Note: the PDK is modified. The flow below ran on ASAP7 with modified .lib files, in which the cells' delays, pin capacitances and power were randomly rescaled. The results are therefore not those of the original ASAP7. The other PDK files (.lef, .gds, wire RC) are unchanged.

File: config.mk
export PLATFORM = asap7
export DESIGN_NAME = fcmp_arb_ctrl
export DESIGN_NICKNAME = d
export VERILOG_FILES = /design/src/rtl/fcmp_arb_ctrl.sv
export SDC_FILE = /design/constraint.sdc
export NUM_CORES = 1
export LEC_CHECK = 0
export ABC_AREA = 0
export BUFFER_PORTS_ARGS = -buffer_cell BUFx2_ASAP7_75t_R
export CORE_ASPECT_RATIO = 1.2
export CORE_MARGIN = 1
export CORE_UTILIZATION = 55
export CORNER = TC
export DETAILED_ROUTE_END_ITERATION = 8
export PLACE_DENSITY = 0.84
export SYNTH_ARGS = -nofsm -noshare
export SYNTH_HDL_FRONTEND = slang
export SYNTH_SLANG_ARGS = --single-unit
export TC_NLDM_LIB_FILES = /design/modified/asap7sc7p5t_AO_RVT_TT_nldm_211120.lib /design/modified/asap7sc7p5t_INVBUF_RVT_TT_nldm_220122.lib /design/modified/asap7sc7p5t_OA_RVT_TT_nldm_211120.lib /design/modified/asap7sc7p5t_SIMPLE_RVT_TT_nldm_211120.lib /design/modified/asap7sc7p5t_SEQ_RVT_TT_nldm_220123.lib
File: constraint.sdc
# times in ps, capacitances in fF
create_clock -name CLK -period 510 [get_ports CLK]
set_input_delay 51 -clock CLK [delete_from_list [all_inputs] [get_ports CLK]]
set_output_delay 51 -clock CLK [all_outputs]
set_load 1 [all_outputs]
File: src/rtl/fcmp_arb_ctrl.sv
// rtl/fcmp_arb_ctrl.sv - round-robin arbiter sequencing two requesters through one IEEE-754 FEQ/FLT/FLE compare
module fcmp_arb_ctrl #(
  parameter logic        RR_INIT    = 1'b0,
  parameter logic [31:0] CANON_QNAN = 32'h7FC0_0000
) (
  input  logic        CLK,
  input  logic        RST,
  input  logic        REQ0_VALID,
  output logic        REQ0_READY,
  input  logic [1:0]  REQ0_FUNCT,
  input  logic [31:0] REQ0_OP_A,
  input  logic [31:0] REQ0_OP_B,
  input  logic        REQ1_VALID,
  output logic        REQ1_READY,
  input  logic [1:0]  REQ1_FUNCT,
  input  logic [31:0] REQ1_OP_A,
  input  logic [31:0] REQ1_OP_B,
  output logic        RSP_VALID,
  input  logic        RSP_READY,
  output logic        RSP_ID,
  output logic [31:0] RSP_R,
  output logic        RSP_NV,
  output logic        BUSY
);

  typedef enum logic [1:0] {
    S_IDLE     = 2'd0,
    S_CLASSIFY = 2'd1,
    S_COMPARE  = 2'd2,
    S_RESP     = 2'd3
  } state_t;

  localparam logic [1:0] F_FLE = 2'b00;
  localparam logic [1:0] F_FLT = 2'b01;
  localparam logic [1:0] F_FEQ = 2'b10;

  state_t      state_q;
  logic        prio_q;
  logic        id_q;
  logic [1:0]  funct_q;
  logic [31:0] op_a_q;
  logic [31:0] op_b_q;
  logic        a_nan_q, a_snan_q, a_zero_q;
  logic        b_nan_q, b_snan_q, b_zero_q;
  logic        rsp_valid_q;
  logic        rsp_id_q;
  logic        rsp_r_q;
  logic        rsp_nv_q;

  function automatic logic is_nan(input logic [31:0] x);
    return (x == CANON_QNAN) || ((x[30:23] == 8'hFF) && (x[22:0] != 23'd0));
  endfunction

  function automatic logic is_snan(input logic [31:0] x);
    return is_nan(x) && !x[22];
  endfunction

  function automatic logic is_zero(input logic [31:0] x);
    return x[30:0] == 31'd0;
  endfunction

  // RST gates the grants so neither READY can rise while reset is held.
  logic idle;
  logic grant0;
  logic grant1;

  assign idle   = (state_q == S_IDLE) && RST;
  assign grant0 = idle && REQ0_VALID && (!REQ1_VALID || (prio_q == 1'b0));
  assign grant1 = idle && REQ1_VALID && (!REQ0_VALID || (prio_q == 1'b1));

  assign REQ0_READY = grant0;
  assign REQ1_READY = grant1;
  assign RSP_VALID  = rsp_valid_q;
  assign RSP_ID     = rsp_id_q;
  assign RSP_R      = {31'd0, rsp_r_q};
  assign RSP_NV     = rsp_nv_q;
  assign BUSY       = (state_q != S_IDLE);

  logic any_nan;
  logic any_snan;
  logic eq_d;
  logic lt_d;
  logic r_d;
  logic nv_d;

  always_comb begin
    any_nan  = a_nan_q || b_nan_q;
    any_snan = a_snan_q || b_snan_q;
    eq_d     = 1'b0;
    lt_d     = 1'b0;
    r_d      = 1'b0;
    nv_d     = 1'b0;

    // Sign-magnitude order: for two negatives the larger magnitude is the smaller value.
    if (a_zero_q && b_zero_q) begin
      eq_d = 1'b1;
      lt_d = 1'b0;
    end else begin
      eq_d = (op_a_q == op_b_q);
      if (op_a_q[31] != op_b_q[31]) begin
        lt_d = op_a_q[31];
      end else if (!op_a_q[31]) begin
        lt_d = op_a_q[30:0] < op_b_q[30:0];
      end else begin
        lt_d = op_a_q[30:0] > op_b_q[30:0];
      end
    end

    case (funct_q)
      F_FLE: begin
        r_d  = lt_d || eq_d;
        nv_d = any_nan;
      end
      F_FLT: begin
        r_d  = lt_d;
        nv_d = any_nan;
      end
      F_FEQ: begin
        r_d  = eq_d;
        nv_d = any_snan;
      end
      default: begin
        r_d  = 1'b0;
        nv_d = 1'b1;
      end
    endcase

    if (any_nan) begin
      r_d = 1'b0;
    end
  end

  always_ff @(posedge CLK or negedge RST) begin
    if (!RST) begin
      state_q     <= S_IDLE;
      prio_q      <= RR_INIT;
      id_q        <= 1'b0;
      funct_q     <= 2'b00;
      op_a_q      <= 32'd0;
      op_b_q      <= 32'd0;
      a_nan_q     <= 1'b0;
      a_snan_q    <= 1'b0;
      a_zero_q    <= 1'b0;
      b_nan_q     <= 1'b0;
      b_snan_q    <= 1'b0;
      b_zero_q    <= 1'b0;
      rsp_valid_q <= 1'b0;
      rsp_id_q    <= 1'b0;
      rsp_r_q     <= 1'b0;
      rsp_nv_q    <= 1'b0;
    end else begin
      case (state_q)
        S_IDLE: begin
          if (grant0 || grant1) begin
            op_a_q  <= grant1 ? REQ1_OP_A : REQ0_OP_A;
            op_b_q  <= grant1 ? REQ1_OP_B : REQ0_OP_B;
            funct_q <= grant1 ? REQ1_FUNCT : REQ0_FUNCT;
            id_q    <= grant1;
            prio_q  <= grant0;
            state_q <= S_CLASSIFY;
          end
        end
        S_CLASSIFY: begin
          a_nan_q  <= is_nan(op_a_q);
          a_snan_q <= is_snan(op_a_q);
          a_zero_q <= is_zero(op_a_q);
          b_nan_q  <= is_nan(op_b_q);
          b_snan_q <= is_snan(op_b_q);
          b_zero_q <= is_zero(op_b_q);
          state_q  <= S_COMPARE;
        end
        S_COMPARE: begin
          rsp_r_q     <= r_d;
          rsp_nv_q    <= nv_d;
          rsp_id_q    <= id_q;
          rsp_valid_q <= 1'b1;
          state_q     <= S_RESP;
        end
        S_RESP: begin
          if (RSP_READY) begin
            rsp_valid_q <= 1'b0;
            state_q     <= S_IDLE;
          end
        end
        default: state_q <= S_IDLE;
      endcase
    end
  end

endmodule

File: asap7_excerpts/config.mk
# Excerpt of asap7/config.mk
# The design's config.mk overrides what is set with ?=.
export DONT_USE_CELLS          = *x1p*_ASAP7* *xp*_ASAP7*
export DONT_USE_CELLS          += SDF* ICG*
export PLACE_DENSITY ?= 0.60
export MIN_ROUTING_LAYER       ?= M2
export MIN_CLK_ROUTING_LAYER   ?= M4
export MAX_ROUTING_LAYER       ?= M7
File: asap7_excerpts/tech.lef
# Excerpt of asap7/lef/asap7_tech_1x_201209.lef
LAYER M1
  TYPE ROUTING ;
  DIRECTION VERTICAL ;
  PITCH 0.036 ;
  WIDTH 0.018 ;
END M1
LAYER M2
  TYPE ROUTING ;
  DIRECTION HORIZONTAL ;
  WIDTH 0.018 ;
  PITCH 0.045 0.036 ;
END M2
LAYER M3
  TYPE ROUTING ;
  DIRECTION VERTICAL ;
  PITCH 0.036 ;
  WIDTH 0.018 ;
END M3
LAYER M4
  TYPE ROUTING ;
  DIRECTION HORIZONTAL ;
  PITCH 0.048 ;
  WIDTH 0.024 ;
END M4
LAYER M5
  TYPE ROUTING ;
  DIRECTION VERTICAL ;
  PITCH 0.048 ;
  WIDTH 0.024 ;
END M5
LAYER M6
  TYPE ROUTING ;
  DIRECTION HORIZONTAL ;
  PITCH 0.064 ;
  WIDTH 0.032 ;
END M6
LAYER M7
  TYPE ROUTING ;
  DIRECTION VERTICAL ;
  PITCH 0.064 ;
  WIDTH 0.032 ;
  TYPE ROUTING ;
  DIRECTION VERTICAL ;
END M7
# Excerpt of asap7/lef/asap7sc7p5t_28_R_1x_220121a.lef
SITE asap7sc7p5t
  CLASS CORE ;
  SIZE 0.054 BY 0.270 ;
END asap7sc7p5t
File: asap7_excerpts/setRC.tcl
# Excerpt of asap7/setRC.tcl
# Resistance in kohm and capacitance in fF, per um of wire. Final timing uses extracted values instead.
set_layer_rc -layer M2 -resistance 4.62311E-02 -capacitance 1.84542E-01
set_layer_rc -layer M3 -resistance 3.63251E-02 -capacitance 1.53955E-01
set_layer_rc -layer M4 -resistance 2.03083E-02 -capacitance 1.89434E-01
set_layer_rc -layer M5 -resistance 1.93005E-02 -capacitance 1.71593E-01
set_layer_rc -layer M6 -resistance 1.18619E-02 -capacitance 1.76146E-01
set_layer_rc -layer M7 -resistance 1.25311E-02 -capacitance 1.47030E-01
set_wire_rc -signal -resistance 3.23151E-02 -capacitance 1.73323E-01
set_wire_rc -clock -resistance 5.13971E-02 -capacitance 1.44549E-01
File: asap7_excerpts/modified/cells.lib
/* Modified .lib (not the original ASAP7 values) */
/* An excerpt, not the whole library; the values are the modified ones that the flow read. It holds,
   for a selection of cell families, the type with the most instances after synthesis (run 1). It
   also covers part of the worst setup path after synthesis (run 1). Some of that path's arcs have
   their delay table, with only the index points near the path's slews and loads. Where several
   tables fit an arc's edges, the slowest sets its delay; tables that set no delay on this path are
   left out. The other tables are samples, cut to their first index points. Units and nominal
   conditions, the same in each file, are given once. Everything else is left out. */
/* /design/modified/asap7sc7p5t_AO_RVT_TT_nldm_211120.lib (modified) */
library (asap7sc7p5t_AO_RVT_TT_nldm_211120) {
  delay_model : table_lookup;
  capacitive_load_unit (1,ff);
  leakage_power_unit : "1pW";
  time_unit : "1ps";
  voltage_unit : "1V";
  input_threshold_pct_fall : 50;
  input_threshold_pct_rise : 50;
  nom_voltage : 0.7;
  output_threshold_pct_fall : 50;
  output_threshold_pct_rise : 50;
  slew_lower_threshold_pct_fall : 10;
  slew_lower_threshold_pct_rise : 10;
  slew_upper_threshold_pct_fall : 90;
  slew_upper_threshold_pct_rise : 90;
  lu_table_template (delay_template_7x7_x1) {
    variable_1 : input_net_transition;
    variable_2 : total_output_net_capacitance;
  }
  cell (AO21x1_ASAP7_75t_R) {
    area : 0.08748;
    leakage_power () {
      value : 145.6;
    }
    pin (Y) {
      direction : output;
      function : "(A1 * A2) + (B)";
    }
    pin (A1) {
      direction : input;
      capacitance : 0.767314;
      rise_capacitance : 0.767314;
      fall_capacitance : 0.755521;
    }
    pin (A2) {
      direction : input;
      capacitance : 0.786628;
      rise_capacitance : 0.786628;
      fall_capacitance : 0.786062;
    }
    pin (B) {
      direction : input;
      capacitance : 0.787617;
      rise_capacitance : 0.779024;
      fall_capacitance : 0.787617;
    }
  }
  cell (AO21x2_ASAP7_75t_R) {
    area : 0.10206;
    pin (Y) {
      direction : output;
      function : "(A1 * A2) + (B)";
      timing () {
        related_pin : "A1";
        timing_sense : positive_unate;
        timing_type : combinational;
        cell_rise (delay_template_7x7_x1) {
          index_1 ("5, 10, 20");
          index_2 ("1.44, 2.88");
          values ( \
            "13.9961, 16.5214", \
            "14.7868, 17.3076", \
            "16.324, 18.8322" \
          );
        }
      }
    }
    pin (A1) {
      direction : input;
      capacitance : 0.767748;
      rise_capacitance : 0.767748;
      fall_capacitance : 0.757297;
    }
    pin (A2) {
      direction : input;
      capacitance : 0.789084;
      rise_capacitance : 0.789084;
      fall_capacitance : 0.788529;
    }
    pin (B) {
      direction : input;
      capacitance : 0.789975;
      rise_capacitance : 0.779984;
      fall_capacitance : 0.789975;
    }
  }
}
/* /design/modified/asap7sc7p5t_INVBUF_RVT_TT_nldm_220122.lib (modified) */
library (asap7sc7p5t_INVBUF_RVT_TT_nldm_211120) {
  lu_table_template (delay_template_7x7_x1) {
    variable_1 : input_net_transition;
    variable_2 : total_output_net_capacitance;
  }
  cell (BUFx2_ASAP7_75t_R) {
    area : 0.0729;
    leakage_power () {
      value : 125.512;
    }
    pin (Y) {
      direction : output;
      function : "A";
      timing () {
        related_pin : "A";
        timing_sense : positive_unate;
        timing_type : combinational;
        cell_rise (delay_template_7x7_x1) {
          index_1 ("5, 10");
          index_2 ("1.44, 2.88");
          values ( \
            "10.7976, 12.9117", \
            "11.9311, 14.0007" \
          );
        }
      }
    }
    pin (A) {
      direction : input;
      capacitance : 0.550307;
      rise_capacitance : 0.550307;
      fall_capacitance : 0.550257;
    }
  }
  cell (INVx1_ASAP7_75t_R) {
    area : 0.04374;
    leakage_power () {
      value : 29.1605;
    }
    pin (Y) {
      direction : output;
      function : "!A";
      timing () {
        related_pin : "A";
        timing_sense : negative_unate;
        timing_type : combinational;
        cell_rise (delay_template_7x7_x1) {
          index_1 ("5, 10, 20");
          index_2 ("0.72, 1.44, 2.88");
          values ( \
            "4.00615, 5.70792, 9.03379", \
            "5.04563, 6.73722, 10.0415", \
            "6.72406, 8.85579, 12.2755" \
          );
        }
      }
    }
    pin (A) {
      direction : input;
      capacitance : 0.657124;
      rise_capacitance : 0.657124;
      fall_capacitance : 0.656826;
    }
  }
}
/* /design/modified/asap7sc7p5t_OA_RVT_TT_nldm_211120.lib (modified) */
library (asap7sc7p5t_OA_RVT_TT_nldm_211120) {
  lu_table_template (delay_template_7x7_x1) {
    variable_1 : input_net_transition;
    variable_2 : total_output_net_capacitance;
  }
  power_lut_template (power_template_7x7_x1) {
    variable_1 : input_transition_time;
    variable_2 : total_output_net_capacitance;
  }
  cell (OA211x2_ASAP7_75t_R) {
    area : 0.11664;
    leakage_power () {
      value : 134.679;
    }
    pin (Y) {
      direction : output;
      function : "(A1 * B * C) + (A2 * B * C)";
      internal_power () {
        related_pin : "C";
        when : "(!A1 * A2 * B)";
        rise_power (power_template_7x7_x1) {
          index_1 ("5, 10, 20");
          index_2 ("1.44, 2.88");
          values ( \
            "0.182451, 0.188444", \
            "0.18054, 0.186668", \
            "0.179179, 0.184837" \
          );
        }
      }
    }
    pin (A1) {
      direction : input;
      capacitance : 0.512497;
      rise_capacitance : 0.507279;
      fall_capacitance : 0.512497;
    }
    pin (A2) {
      direction : input;
      capacitance : 0.542753;
      rise_capacitance : 0.542484;
      fall_capacitance : 0.542753;
    }
    pin (B) {
      direction : input;
      capacitance : 0.413503;
      rise_capacitance : 0.413503;
      fall_capacitance : 0.406926;
    }
    pin (C) {
      direction : input;
      capacitance : 0.424677;
      rise_capacitance : 0.424677;
      fall_capacitance : 0.415649;
    }
  }
  cell (OA221x2_ASAP7_75t_R) {
    area : 0.23328;
    pin (Y) {
      direction : output;
      function : "(A1 * B1 * C) + (A1 * B2 * C) + (A2 * B1 * C) + (A2 * B2 * C)";
      timing () {
        related_pin : "A2";
        timing_sense : positive_unate;
        timing_type : combinational;
        when : "(!A1 * B1 * B2 * C)";
        cell_fall (delay_template_7x7_x1) {
          index_1 ("10, 20, 40");
          index_2 ("1.44, 2.88, 5.76");
          values ( \
            "35.8641, 39.5714, 45.4979", \
            "38.5378, 42.2465, 48.1782", \
            "44.8622, 48.5129, 54.6423" \
          );
        }
      }
    }
    pin (A1) {
      direction : input;
      capacitance : 0.909357;
      rise_capacitance : 0.909357;
      fall_capacitance : 0.900386;
    }
    pin (A2) {
      direction : input;
      capacitance : 0.974512;
      rise_capacitance : 0.974512;
      fall_capacitance : 0.95769;
    }
    pin (B1) {
      direction : input;
      capacitance : 0.889974;
      rise_capacitance : 0.889974;
      fall_capacitance : 0.882213;
    }
    pin (B2) {
      direction : input;
      capacitance : 0.958183;
      rise_capacitance : 0.958183;
      fall_capacitance : 0.94294;
    }
    pin (C) {
      direction : input;
      capacitance : 0.94303;
      rise_capacitance : 0.942474;
      fall_capacitance : 0.94303;
    }
  }
}
/* /design/modified/asap7sc7p5t_SIMPLE_RVT_TT_nldm_211120.lib (modified) */
library (asap7sc7p5t_SIMPLE_RVT_TT_nldm_211120) {
  lu_table_template (delay_template_7x7_x1) {
    variable_1 : input_net_transition;
    variable_2 : total_output_net_capacitance;
  }
  power_lut_template (power_template_7x7_x1) {
    variable_1 : input_transition_time;
    variable_2 : total_output_net_capacitance;
  }
  cell (AND4x1_ASAP7_75t_R) {
    area : 0.10206;
    leakage_power () {
      value : 63.5682;
    }
    pin (Y) {
      direction : output;
      function : "(A * B * C * D)";
      timing () {
        related_pin : "A";
        timing_sense : positive_unate;
        timing_type : combinational;
        cell_rise (delay_template_7x7_x1) {
          index_1 ("5, 10, 20");
          index_2 ("0.72, 1.44, 2.88");
          values ( \
            "12.9439, 14.9714, 18.4022", \
            "13.4987, 15.5435, 18.949", \
            "14.7831, 16.8083, 20.2275" \
          );
        }
      }
    }
    pin (A) {
      direction : input;
      capacitance : 0.874091;
      rise_capacitance : 0.872391;
      fall_capacitance : 0.874091;
    }
    pin (B) {
      direction : input;
      capacitance : 0.812206;
      rise_capacitance : 0.812206;
      fall_capacitance : 0.795518;
    }
    pin (C) {
      direction : input;
      capacitance : 0.807477;
      rise_capacitance : 0.807477;
      fall_capacitance : 0.788052;
    }
    pin (D) {
      direction : input;
      capacitance : 0.834635;
      rise_capacitance : 0.834635;
      fall_capacitance : 0.815559;
    }
  }
  cell (MAJx2_ASAP7_75t_R) {
    area : 0.13122;
    leakage_power () {
      value : 151.414;
    }
    pin (Y) {
      direction : output;
      function : "(A * B) + (A * C) + (B * C)";
      timing () {
        related_pin : "A";
        timing_sense : positive_unate;
        timing_type : combinational;
        cell_rise (delay_template_7x7_x1) {
          index_1 ("5, 10");
          index_2 ("1.44, 2.88, 5.76");
          values ( \
            "18.7536, 22.0814, 27.7316", \
            "20.0302, 23.3513, 29.0013" \
          );
        }
      }
    }
    pin (A) {
      direction : input;
      capacitance : 0.717142;
      rise_capacitance : 0.716705;
      fall_capacitance : 0.717142;
    }
    pin (B) {
      direction : input;
      capacitance : 1.35325;
      rise_capacitance : 1.34252;
      fall_capacitance : 1.35325;
    }
    pin (C) {
      direction : input;
      capacitance : 1.15081;
      rise_capacitance : 1.15081;
      fall_capacitance : 1.14981;
    }
  }
  cell (NAND2x1_ASAP7_75t_R) {
    area : 0.08748;
    leakage_power () {
      value : 100.359;
    }
    pin (Y) {
      direction : output;
      function : "(!A) + (!B)";
      timing () {
        related_pin : "A";
        timing_sense : negative_unate;
        timing_type : combinational;
        cell_rise (delay_template_7x7_x1) {
          index_1 ("5, 10, 20");
          index_2 ("0.72, 1.44");
          values ( \
            "6.33003, 8.13819", \
            "7.37642, 9.24394", \
            "9.60793, 11.4402" \
          );
        }
      }
      internal_power () {
        related_pin : "B";
        rise_power (power_template_7x7_x1) {
          index_1 ("5, 10");
          index_2 ("0.72, 1.44");
          values ( \
            "0.215223, 0.223785", \
            "0.206756, 0.213464" \
          );
        }
      }
    }
    pin (A) {
      direction : input;
      capacitance : 1.00008;
      rise_capacitance : 1.00008;
      fall_capacitance : 0.963511;
    }
    pin (B) {
      direction : input;
      capacitance : 1.00023;
      rise_capacitance : 0.998731;
      fall_capacitance : 1.00023;
    }
  }
  cell (NOR2x1_ASAP7_75t_R) {
    area : 0.08748;
    leakage_power () {
      value : 85.3453;
    }
    pin (Y) {
      direction : output;
      function : "(!A * !B)";
      timing () {
        related_pin : "A";
        timing_sense : negative_unate;
        timing_type : combinational;
        cell_rise (delay_template_7x7_x1) {
          index_1 ("5, 10");
          index_2 ("0.72, 1.44, 2.88");
          values ( \
            "6.2674, 8.16202, 11.8945", \
            "7.28277, 9.19235, 12.9442" \
          );
        }
      }
    }
    pin (A) {
      direction : input;
      capacitance : 1.44196;
      rise_capacitance : 1.38779;
      fall_capacitance : 1.44196;
    }
    pin (B) {
      direction : input;
      capacitance : 1.46474;
      rise_capacitance : 1.46474;
      fall_capacitance : 1.46118;
    }
  }
  cell (OR4x1_ASAP7_75t_R) {
    area : 0.10206;
    leakage_power () {
      value : 70.1733;
    }
    pin (Y) {
      direction : output;
      function : "(A) + (B) + (C) + (D)";
      timing () {
        related_pin : "D";
        timing_sense : positive_unate;
        timing_type : combinational;
        cell_fall (delay_template_7x7_x1) {
          index_1 ("5, 10, 20");
          index_2 ("0.72, 1.44");
          values ( \
            "19.4372, 21.5947", \
            "19.9728, 22.1237", \
            "20.961, 23.1229" \
          );
        }
      }
    }
    pin (A) {
      direction : input;
      capacitance : 0.631946;
      rise_capacitance : 0.631946;
      fall_capacitance : 0.628048;
    }
    pin (B) {
      direction : input;
      capacitance : 0.584966;
      rise_capacitance : 0.573538;
      fall_capacitance : 0.584966;
    }
    pin (C) {
      direction : input;
      capacitance : 0.580644;
      rise_capacitance : 0.569251;
      fall_capacitance : 0.580644;
    }
    pin (D) {
      direction : input;
      capacitance : 0.601266;
      rise_capacitance : 0.58808;
      fall_capacitance : 0.601266;
    }
  }
  cell (TIEHIx1_ASAP7_75t_R) {
    area : 0.04374;
    leakage_power () {
      value : 0.491026;
    }
    pin (H) {
      direction : output;
      function : "1";
    }
  }
  cell (XNOR2x2_ASAP7_75t_R) {
    area : 0.16038;
    leakage_power () {
      value : 260.191;
    }
    pin (Y) {
      direction : output;
      function : "(A * B) + (!A * !B)";
    }
    pin (A) {
      direction : input;
      capacitance : 1.17691;
      rise_capacitance : 1.17176;
      fall_capacitance : 1.17691;
    }
    pin (B) {
      direction : input;
      capacitance : 1.13782;
      rise_capacitance : 1.13782;
      fall_capacitance : 1.01128;
    }
  }
  cell (XOR2x2_ASAP7_75t_R) {
    area : 0.16038;
    pin (Y) {
      direction : output;
      function : "(A * !B) + (!A * B)";
      timing () {
        related_pin : "A";
        timing_sense : positive_unate;
        timing_type : combinational;
        when : "!B";
        cell_fall (delay_template_7x7_x1) {
          index_1 ("10, 20, 40");
          index_2 ("1.44, 2.88");
          values ( \
            "18.4678, 20.8958", \
            "20.6111, 23.0317", \
            "24.9838, 27.4057" \
          );
        }
      }
    }
    pin (A) {
      direction : input;
      capacitance : 1.11421;
      rise_capacitance : 1.01537;
      fall_capacitance : 1.11421;
    }
    pin (B) {
      direction : input;
      capacitance : 1.17616;
      rise_capacitance : 1.17616;
      fall_capacitance : 1.16685;
    }
  }
}
/* /design/modified/asap7sc7p5t_SEQ_RVT_TT_nldm_220123.lib (modified) */
library (asap7sc7p5t_SEQ_RVT_TT_nldm_220123) {
  lu_table_template (delay_template_7x7) {
    variable_1 : input_net_transition;
    variable_2 : total_output_net_capacitance;
  }
  power_lut_template (passive_power_template_7x1) {
    variable_1 : input_transition_time;
  }
  cell (DFFASRHQNx1_ASAP7_75t_R) {
    area : 0.37908;
    leakage_power () {
      value : 297.212;
    }
    pin (QN) {
      direction : output;
      function : "IQN";
      timing () {
        related_pin : "CLK";
        timing_sense : non_unate;
        timing_type : rising_edge;
        cell_fall (delay_template_7x7) {
          index_1 ("5, 10, 20");
          index_2 ("2.88, 5.76, 11.52");
          values ( \
            "52.4286, 62.9033, 79.7628", \
            "53.7774, 64.2521, 81.1153", \
            "56.3988, 66.8754, 83.74" \
          );
        }
      }
    }
    pin (CLK) {
      direction : input;
      capacitance : 0.523076;
      rise_capacitance : 0.523076;
      fall_capacitance : 0.521038;
      internal_power () {
        when : "(!D * !RESETN * !SETN * !QN)";
        rise_power (passive_power_template_7x1) {
          index_1 ("5, 10, 20");
          values ( \
            "0.272354, 0.26939, 0.264413" \
          );
        }
      }
    }
    pin (D) {
      direction : input;
      capacitance : 0.634697;
      rise_capacitance : 0.634697;
      fall_capacitance : 0.631393;
    }
    pin (RESETN) {
      direction : input;
      capacitance : 0.835963;
      rise_capacitance : 0.835963;
      fall_capacitance : 0.833176;
    }
    pin (SETN) {
      direction : input;
      capacitance : 1.21978;
      rise_capacitance : 1.21728;
      fall_capacitance : 1.21978;
    }
    ff (IQN,IQNN) {
      clear : "!SETN";
      clocked_on : "CLK";
      next_state : "!D";
      preset : "!RESETN";
    }
  }
}
The following results are with the modified .lib, not the original.
# The excerpt's cells in the synthesized netlist (run 1)
synth_cells_by_type:
  columns: ["cell_type", "count", "area_um2"]
  rows:
  - ["INVx1", 118, 5.161]
  - ["DFFASRHQNx1", 80, 30.326]
  - ["OA211x2", 75, 8.748]
  - ["NAND2x1", 73, 6.386]
  - ["BUFx2", 63, 4.593]
  - ["XNOR2x2", 19, 3.047]
  - ["AND4x1", 18, 1.837]
  - ["AO21x1", 12, 1.050]
  - ["XOR2x2", 6, 0.962]
  - ["OR4x1", 5, 0.510]
  - ["MAJx2", 3, 0.394]
  - ["NOR2x1", 3, 0.262]
  - ["OA221x2", 2, 0.467]
  - ["AO21x2", 1, 0.102]
  - ["TIEHIx1", 1, 0.044]
  - ["types not in the excerpt (25)", 130, 14.318]
  - ["all cells", 609, 78.207]

# Slew, load and delay along the worst setup path after synthesis (run 1)
# No wires, ideal clock.
synth_path_start:
  path_type: "register to register"
  launch_clk_at_ps: 0.0
synth_arcs:
  columns: ["cell_type", "arc", "edge_in_out", "input_slew_ps", "output_load_fF", "cell_delay_ps"]
  rows:
  - ["DFFASRHQNx1", "CLK -> QN", "rise -> fall", 0.0, 4.50, 57.0]
  - ["XOR2x2", "A -> Y", "fall -> fall", 37.8, 0.66, 23.2]
  - ["AO221x1", "C -> Y", "fall -> fall", 6.5, 0.60, 20.1]
  - ["OR4x1", "D -> Y", "fall -> fall", 8.1, 0.66, 19.6]
  - ["INVx1", "A -> Y", "fall -> rise", 7.2, 2.43, 8.4]
  - ["AOI221x1", "B2 -> Y", "rise -> fall", 13.7, 0.96, 11.3]
  - ["OA221x2", "A2 -> Y", "fall -> fall", 17.9, 1.70, 38.6]
  - ["OAI21x1", "A1 -> Y", "fall -> rise", 13.9, 0.64, 12.1]
  - ["AO32x1", "A3 -> Y", "rise -> rise", 14.1, 0.77, 17.3]
  - ["AO21x2", "A1 -> Y", "rise -> rise", 9.9, 0.63, 13.4]
synth_capture:
  t_arrival_ps: 221.0
  required_ps: 495.7
  setup_slack_ps: 274.7

The following results are with the modified .lib, not the original.
==> flow_metrics.env, run 1 <==
export IMPL_outcome="finished, final reports clean"
export IMPL_cts_tree="done"
export IMPL_ant_nets=0
export IMPL_dp_cells=899
export IMPL_vias=5998
export IMPL_die_w_um=12.9
export IMPL_start_kind="flop"
export IMPL_final_area_um2=93.6
export IMPL_setup_violations_final=0
export IMPL_p_int_mw=0.763
export IMPL_yosys_most_used_dff="DFFASRHQNx1"
export IMPL_combinationalPowerShare=0.525
export IMPL_rr_endpoint="op_a_q[5]"
export IMPL_first_pass_iters=4
export IMPL_finalNetCount=951
export IMPL_grt_overflow_total=0
export IMPL_ctsRootBufferMaster="BUFx4"
export IMPL_cp_required_ps=535
export IMPL_die_h_um=15.1
export IMPL_postCtsHoldBufs=0
export IMPL_start_util=0.556
export IMPL_rsz0062_at_grt="false"
export IMPL_seqCellArea_um2=30.3
export IMPL_async_flop_share=1.00
export IMPL_grt_usage=0.104
export IMPL_cp_max_fo=80
export IMPL_gp_congestion=0.552
export IMPL_tightest_slew_ps=152
export IMPL_drive_gt1_frac=0.440
export IMPL_reg2reg_from="state_q[1]"
export IMPL_antenna_diode_count=0
export IMPL_pwr_share_clk=0.085
export IMPL_multi_input_area_um2=38.0
export IMPL_netlist_top_cell_by_area="DFFASRHQNx1"
export IMPL_cts_buffers=9
export IMPL_min_period_ps=274
export IMPL_worst_setup_path_type="flop to flop"
export IMPL_clk_pin_slew_ps=17
export IMPL_yosysSeqAreaShare=0.388
export IMPL_cts_max_level=3
export IMPL_cp_arrival_ps=299
export IMPL_reg2regPathDepth=6
export IMPL_dpl_hpwl_um=1310
export IMPL_cts_setup_buffers=0
export IMPL_slew_headroom=0.524
export IMPL_die_area_um2=194
export IMPL_cts_resized_gates=0
export IMPL_hold_viol_final=0
export IMPL_post_route_util=0.665
export IMPL_cap_violations=0
export IMPL_placed_cell_area_um2=92.1
export IMPL_fin_skew_ps=3.56
export IMPL_fmax_ghz=3.65
export IMPL_avgSynthCellArea_um2=0.128
export IMPL_power_switching_mw=0.456
export IMPL_drtIter0Drc=203
export IMPL_portBuffers=143
export IMPL_powerDensity_nw_per_um2=13000
export IMPL_ir_drop_v=0.00523
export IMPL_core_area_um2=141
export IMPL_viasPerCell=6.56
export IMPL_rows=48
export IMPL_grt_pass1_vias=5758
export IMPL_drv_slew=0
export IMPL_fin_crit_sh=0.538
export IMPL_synth_distinct_cells=40
export IMPL_ys_ff_latch=80
export IMPL_cts_sinks=80
export IMPL_swShare=0.374
export IMPL_pin_count=175
export IMPL_dp_slack_ps=220
export IMPL_clockBufferDepth=2
export IMPL_clock_latency_ps=41
export IMPL_yosysTopAreaCellShare=0.388
export IMPL_avgRoutedWirePerCell_um=1.79
export IMPL_ys_warn_count=1
export IMPL_setup_tns_ps=0
export IMPL_syn_area_um2=78.2
export IMPL_fillCellCount=744
export IMPL_regToRegSetupSlack_ps=236
export IMPL_wirelength_um=1640
export IMPL_grt_max_degree=82
export IMPL_grt_pass1_wl_um=2630
export IMPL_syn_to_final_growth_pct=19.7
export IMPL_synth_area_leaders="DFFASRHQNx1 39%, OA211x2 11%, OA21x2 9.8%"
export IMPL_fin_cells=915
export IMPL_hold_class="primary input to asynchronous set/reset pin"
export IMPL_layout_setup_ws_ps=236
export IMPL_critPathLaunch="state_q[1]"
export IMPL_p_seq_frac=0.389
export IMPL_leakage_nw=57.6
export IMPL_drc=0
export IMPL_synthCells=609
export IMPL_end_kind="flop"
==> per-stage QoR <==
| step | power (mW) | hold WS, ps |
|---|---|---|
| 6_report | 1.22 | 21.1 |
| 5_1_grt | 1.26 | 25.9 |
| 4_1_cts | 1.22 | 28.2 |
| 3_5_place_dp | 1.11 | 47.0 |
| 3_3_place_gp | 1.10 | 46.7 |
| 2_1_floorplan | 1.04 | 34.5 |
==> flip-flops by register name, indices dropped and copies added, names as in the netlist, 2 cells and up <==
signal / cells
op_b_q: 32
funct_q: 2
op_a_q: 32
state_q: 2
==> final cells by class <==
cell class	instances	share of cell area
multi-input combinational	345	0.406
sequential	80	0.324
timing repair buffer	148	0.117
inverter	119	0.0558
tie	111	0.0519
tap	96	0.0299
clock buffer	11	0.0118
clock inverter	5	0.00421
==> cell families after synthesis <==
| group | synth area share |
|---|---|
| DFF | 0.388 |
| other | 0.00112 |
| buffers and inverters | 0.125 |
| and+or+nand+nor | 0.148 |
| adders and majority gates | 0.00503 |
| xor gates and xnor gates | 0.0535 |
| AOI/OAI and AO/OA | 0.279 |
==> synth_stat cells, drive strengths merged, types with 3 or more instances <==
master and count:
INV 119, DFFASRHQN 80, OA211 75, OA21 75, NAND2 73, BUF 63, XNOR2 20, AND4 19
AO21 13, AND5 6, XOR2 6, AND2 5, AO22 5, OAI21 5, OR4 5, AND3 4
AO221 4, OAI22 4, OR2 4, AOI22 3, MAJ 3, NOR2 3
==> per-layer routing <==
metal	share of wire	track usage	up-vias	wire (um)
M1	-	-	2327	-
M2	0.32	0.207	3168	527
M3	0.52	0.217	390	848
M4	0.090	0.0320	113	147
M5	0.072	0.0506	0	118
M6	0	0	0	0
M7	0	0	-	0
==> cells in the final DEF, fill, tap and decap left out, drive strengths merged <==
master and instances:
NAND2 73, XOR2 6, TIEHI 80, AOI221 2
OR3 2, AO32 1, OA21 75, TIELO 31
MAJ 3, OAI22 4, AO21 13, AND4 19
OA211 75, OR5 2, AND3 4, NOR2 3
AND2 5, XNOR2 20, AO221 4, OAI21 5
NAND3 1, OR2 4, OA22 1, OA221 2
BUF 159, AOI21 1, DFFASRHQN 80, AOI22 3
AO22 5, INV 124, AND5 6, AO222 1
OR4 5
==> worst max path at each step <==
stage,to,slack [ps],cells past startpoint
floorplan,rsp_r_q,275,9
global placement,op_b_q[8],223,7
finish,op_a_q[5],236,6
detailed placement,op_a_q[5],220,7
CTS,REQ1_READY,241,5
global route,op_a_q[5],236,6
==> power groups by stage <==
stage,Clock (mW),Sequential [mW],Combinational [mW]
after floorplan,0,0.448,0.590
after global placement,0,0.475,0.625
after detailed placement,0,0.479,0.636
after CTS,0.105,0.474,0.639
after global routing,0.109,0.483,0.668
final,0.104,0.474,0.640
==> critical path: stages (launching register included) <==
cell and delay (ps):
DFFASRHQNx1 67, NAND2x1 13, OR3x1 18, BUFx3 29
OA211x2 72, INVx1 6, OA21x2 19
No activity file was read; power rests on OpenSTA's default activity.
==> run 2, diff against run 1 <==
--- a/config.mk
+++ b/config.mk
@@ -9,10 +9,10 @@
 export BUFFER_PORTS_ARGS = -buffer_cell BUFx2_ASAP7_75t_R
 export CORE_ASPECT_RATIO = 1.2
 export CORE_MARGIN = 1
-export CORE_UTILIZATION = 55
+export CORE_UTILIZATION = 54
 export CORNER = TC
 export DETAILED_ROUTE_END_ITERATION = 8
-export PLACE_DENSITY = 0.84
+export PLACE_DENSITY = 0.83
 export SYNTH_ARGS = -nofsm -noshare
 export SYNTH_HDL_FRONTEND = slang
 export SYNTH_SLANG_ARGS = --single-unit
==> constraint.sdc (replaced) <==
# times in ps, capacitances in fF
create_clock -name CLK -period 270 [get_ports CLK]
set_input_delay 27 -clock CLK [delete_from_list [all_inputs] [get_ports CLK]]
set_output_delay 27 -clock CLK [all_outputs]
set_load 1 [all_outputs]
The following results are with the modified .lib, not the original.
==> flow_metrics.env, run 2 (synthesis results as in run 1) <==
export IMPL_fin_skew_ps=2.74
export IMPL_ir_drop_v=0.0112
export IMPL_layout_setup_ws_ps=13.9
export IMPL_m2_length_um=535
export IMPL_wirelength_um=1730
export IMPL_rsz0062_at_grt="false"
export IMPL_fin_cells=931
export IMPL_pwr_share_clk=0.076
export IMPL_hold_viol_final=0
export IMPL_ant_nets=0
export IMPL_regToRegSetupSlack_ps=14
export IMPL_cp_arrival_ps=281
export IMPL_fin_crit_sh=0.949
export IMPL_outcome="finished, final reports clean"
export IMPL_syn_to_final_growth_pct=22.2
export IMPL_finalNetCount=970
export IMPL_cts_tree="done"
export IMPL_setup_tns_ps=0
export IMPL_gp_congestion=0.555
export IMPL_cap_violations=0
export IMPL_die_h_um=15.2
export IMPL_grt_usage=0.109
export IMPL_ctsRootBufferMaster="BUFx4"
export IMPL_crit_chain="NAND2x1 > OR3x1 > BUFx6f > OA211x2 > INVx1 > OA21x2"
export IMPL_drv_slew=0
export IMPL_cts_max_level=3
export IMPL_clock_latency_ps=39
export IMPL_start_kind="flop"
export IMPL_wl_m3_um=887
export IMPL_crit_slowest_cell="OA211x2"
export IMPL_leakage_nw=61.6
export IMPL_post_route_util=0.676
export IMPL_antenna_diode_count=0
export IMPL_tightest_slew_ps=208
export IMPL_drive_gt1_frac=0.450
export IMPL_critPathLaunch="state_q[0]"
export IMPL_grt_pass1_vias=5987
export IMPL_core_area_um2=141
export IMPL_reg2reg_from="state_q[0]"
export IMPL_setup_violations_final=0
export IMPL_crit_buf_inv=2
export IMPL_postCtsHoldBufs=0
export IMPL_reg2regPathDepth=6
export IMPL_mostFrequentLayoutCells="146 x BUFx2, 118 x INVx1, 80 x DFFASRHQNx1, 80 x TIEHIx1"
export IMPL_fillCellCount=798
export IMPL_crit_path_end="op_b_q[3]"
export IMPL_grt_pass1_wl_um=2780
export IMPL_die_area_um2=197
export IMPL_crit_path_max_incr_delay_ps=70
export IMPL_holdWs_ps=2.37
export IMPL_p_seq_frac=0.374
export IMPL_viasPerCell=6.65
export IMPL_clk_pin_slew_ps=16
export IMPL_drtIter0Drc=237
export IMPL_p_int_mw=1.46
export IMPL_swShare=0.370
export IMPL_worst_setup_path_type="flop to flop"
export IMPL_dp_slack_ps=25.3
export IMPL_combinationalPowerShare=0.550
export IMPL_drc=0
export IMPL_powerDensity_nw_per_um2=24300
export IMPL_power_switching_mw=0.859
export IMPL_cts_setup_buffers=0
export IMPL_portBuffers=143
export IMPL_reg_largest_list="op_a_q: 32 flops, op_b_q: 32 flops"
export IMPL_cts_resized_gates=0
export IMPL_cts_buffers=9
export IMPL_rows=48
export IMPL_grt_overflow_total=0
export IMPL_pin_count=175
export IMPL_final_area_um2=95.5
export IMPL_cp_required_ps=295
export IMPL_cp_num_cells=6
export IMPL_p_total_mw=2.32
export IMPL_path_delay_family="compound AO/OA/AOI/OAI gates"
export IMPL_min_period_ps=256
export IMPL_first_pass_iters=4
export IMPL_grt_max_degree=87
export IMPL_start_util=0.553
export IMPL_dp_cells=917
export IMPL_fmax_ghz=3.90
export IMPL_clockBufferDepth=2
export IMPL_vias=6187
export IMPL_m4_length_um=186
export IMPL_slew_headroom=0.349
export IMPL_cts_sinks=80
export IMPL_hold_class="primary input to asynchronous set/reset pin"
export IMPL_placed_cell_area_um2=94.3
export IMPL_dpl_hpwl_um=1380
export IMPL_avgRoutedWirePerCell_um=1.86
export IMPL_final_common_cell="BUFx2"
export IMPL_rr_endpoint="op_b_q[3]"
export IMPL_cp_max_fo=86
export IMPL_die_w_um=13.0
export IMPL_end_kind="flop"
[run 2: changes by cell type in the layout (fill, tap and decap cells not counted)]
cell | previous run | this run
BUFx2 | 144 | 146
BUFx3 | 4 | 12
BUFx4f | 1 | 0
BUFx6f | 1 | 11
INVx5 | 1 | 0
INVx3 | 4 | 2
[run 2: layout make-up]
type	instances	area [um2]	share of cell area
tie	111	4.86	0.0508
timing repair buffer	167	13.2	0.138
inverter	119	5.22	0.0546
multi-input combinational	345	38.0	0.398
tap	96	2.80	0.0293
clock buffer	11	1.06	0.0111
sequential	80	30.3	0.317
clock inverter	2	0.146	0.00153
[run 2: power groups by stage]
stage	logic [mW]	clock network, mW	registers, mW
after CTS	1.27	0.178	0.865
after detailed placement	1.27	0	0.874
after global routing	1.33	0.188	0.881
after floorplan	1.11	0	0.846
final	1.28	0.176	0.866
after global placement	1.25	0	0.866
[run 2: worst min path at each step]
stage                     cells past startpoint    endpoint  slack, ps
final                                         3  state_q[1]          2
after global routing                          3      RSP_ID          2
after global placement                        1    a_snan_q         47
after CTS                                     3   RSP_VALID          5
after detailed placement                      1    a_snan_q         47
after floorplan                               0      RSP_ID         10
[run 2: worst min-delay path, stage by stage]
cell	delay [ps]
BUFx2	8
BUFx2	12
BUFx6f	18
[run 2: layer usage]
layer / vias up / share of wire / GRT usage
M1: 2361 / - / -
M2: 3244 / 0.31 / 0.222
M3: 466 / 0.51 / 0.225
M4: 116 / 0.11 / 0.0320
M5: 0 / 0.072 / 0.0517
M6: 0 / 0 / 0
M7: - / 0 / 0
==> run 3, diff against run 2 <==
--- a/config.mk
+++ b/config.mk
@@ -13,6 +13,7 @@
 export CORNER = TC
 export DETAILED_ROUTE_END_ITERATION = 8
 export PLACE_DENSITY = 0.83
+export REMOVE_ABC_BUFFERS = 1
 export SYNTH_ARGS = -nofsm -noshare
 export SYNTH_HDL_FRONTEND = slang
 export SYNTH_SLANG_ARGS = --single-unit
The following results are with the modified .lib, not the original.
==> flow_metrics.env, run 3 (synthesis results as in run 1) <==
export IMPL_grt_pass1_vias=6026
export IMPL_finalNetCount=965
export IMPL_fin_skew_ps=2.93
export IMPL_syn_to_final_growth_pct=21.7
export IMPL_grt_overflow_total=0
export IMPL_dp_cells=911
export IMPL_drtIter0Drc=173
export IMPL_cts_setup_buffers=0
export IMPL_crit_slowest_cell="OA211x2"
export IMPL_hold_viol_final=0
export IMPL_vias=6139
export IMPL_grt_max_degree=85
export IMPL_start_util=0.553
export IMPL_crit_path_max_incr_delay_ps=69
export IMPL_grt_usage=0.108
export IMPL_cts_tree="done"
export IMPL_die_h_um=15.2
export IMPL_leakage_nw=60.3
export IMPL_slew_headroom=0.603
export IMPL_cts_sinks=80
export IMPL_powerDensity_nw_per_um2=24500
export IMPL_end_kind="flop"
export IMPL_ctsRootBufferMaster="BUFx4"
export IMPL_clock_latency_ps=40
export IMPL_final_area_um2=95.2
export IMPL_ir_drop_v=0.00970
export IMPL_viasPerCell=6.61
export IMPL_drv_slew=0
export IMPL_die_area_um2=197
export IMPL_gp_congestion=0.545
export IMPL_core_area_um2=141
export IMPL_worst_setup_path_type="flop to flop"
export IMPL_cp_required_ps=295
export IMPL_cap_violations=0
export IMPL_mostFrequentLayoutCells="146 x BUFx2, 118 x INVx1, 80 x DFFASRHQNx1, 80 x TIEHIx1"
export IMPL_fin_crit_sh=0.982
export IMPL_clockBufferDepth=2
export IMPL_fmax_ghz=3.77
export IMPL_pin_count=175
export IMPL_wirelength_um=1730
export IMPL_crit_buf_inv=2
export IMPL_clk_pin_slew_ps=17
export IMPL_cp_arrival_ps=290
export IMPL_portBuffers=143
export IMPL_outcome="finished, final reports clean"
export IMPL_cp_max_fo=84
export IMPL_m4_length_um=172
export IMPL_cts_buffers=9
export IMPL_final_common_cell="BUFx2"
export IMPL_grt_pass1_wl_um=2750
export IMPL_setup_violations_final=0
export IMPL_cp_num_cells=6
export IMPL_worstHoldPathCells=3
export IMPL_antenna_diode_count=0
export IMPL_crit_chain="NAND2x1 > OR3x1 > BUFx6f > OA211x2 > INVx1 > OA21x2"
export IMPL_start_kind="flop"
export IMPL_rows=48
export IMPL_die_w_um=13.0
export IMPL_path_delay_family="compound AO/OA/AOI/OAI gates"
export IMPL_cts_max_level=3
export IMPL_first_pass_iters=4
export IMPL_placed_cell_area_um2=93.4
export IMPL_fin_cells=929
export IMPL_reg_largest_list="op_a_q: 32 flops, op_b_q: 32 flops"
export IMPL_avgRoutedWirePerCell_um=1.87
export IMPL_tightest_slew_ps=127
export IMPL_drive_gt1_frac=0.449
export IMPL_hold_class="primary input to flop"
export IMPL_m2_length_um=538
export IMPL_ant_nets=0
export IMPL_rsz0062_at_grt="false"
export IMPL_wl_m3_um=898
export IMPL_drc=0
export IMPL_reg2regPathDepth=6
export IMPL_dpl_hpwl_um=1360
export IMPL_min_period_ps=265
-- run 3: worst paths after layout --
kind                            start    endpoint  slack (ps)
setup / recovery           state_q[1]  op_b_q[11]           5
hold / removal              RSP_READY   RSP_VALID           4
setup reg to reg           state_q[1]  op_b_q[11]           5
hold reg to reg              a_snan_q    a_snan_q          47
max in group asynchronous         RST   op_b_q[5]         211
min in group asynchronous         RST   RSP_VALID           4
-- run 3: per-layer routing --
layer  up-vias  part of all wire  GRT usage
M2        3231              0.31      0.210
M5           0             0.072     0.0532
M4         120             0.099     0.0338
M7           -                 0          0
M1        2355                 -          -
M3         433              0.52      0.229
M6           0                 0          0
-- run 3: repair_timing --
item,in CTS,in global routing
resized for setup,0,0
hold endpoints to repair,3,0
hold buffers,2,0
-- run 3: power breakdown --
part	internal, mW	switching [mW]
registers	0.618	0.254
logic	0.779	0.480
clock network	0.0731	0.128
total	1.47	0.861
-- run 3: cell type report --
class                      count  area [um2]
timing repair buffer         162        12.4
multi-input combinational    345        38.0
tap                           96        2.80
sequential                    80        30.3
clock inverter                 2       0.146
tie                          111        4.86
inverter                     119        5.22
fill                         804        46.2
clock buffer                  14        1.46
-- run 3: worst reg2reg max path, delay by kind of cell (launching register included) --
| family | cells | stage delay, ps |
|---|---|---|
| buffers and inverters | 2 | 24 |
| DFF | 1 | 67 |
| AOI/OAI and AO/OA | 2 | 125 |
| and+or+nand+nor | 2 | 34 |
-- run 3: through the flow --
step                hold slack, ps  setup WS [ps]  TNS, ps  power (mW)  utilization
floorplan                     10.5           -115    -7853        1.95            -
global route                  2.12           12.5        0        2.41        0.673
global placement              25.0           28.3        0        2.10        0.661
finish                        4.21           4.80        0        2.33        0.673
detailed placement            25.4           24.3        0        2.13        0.661
CTS                           3.06           20.9        0        2.33        0.673
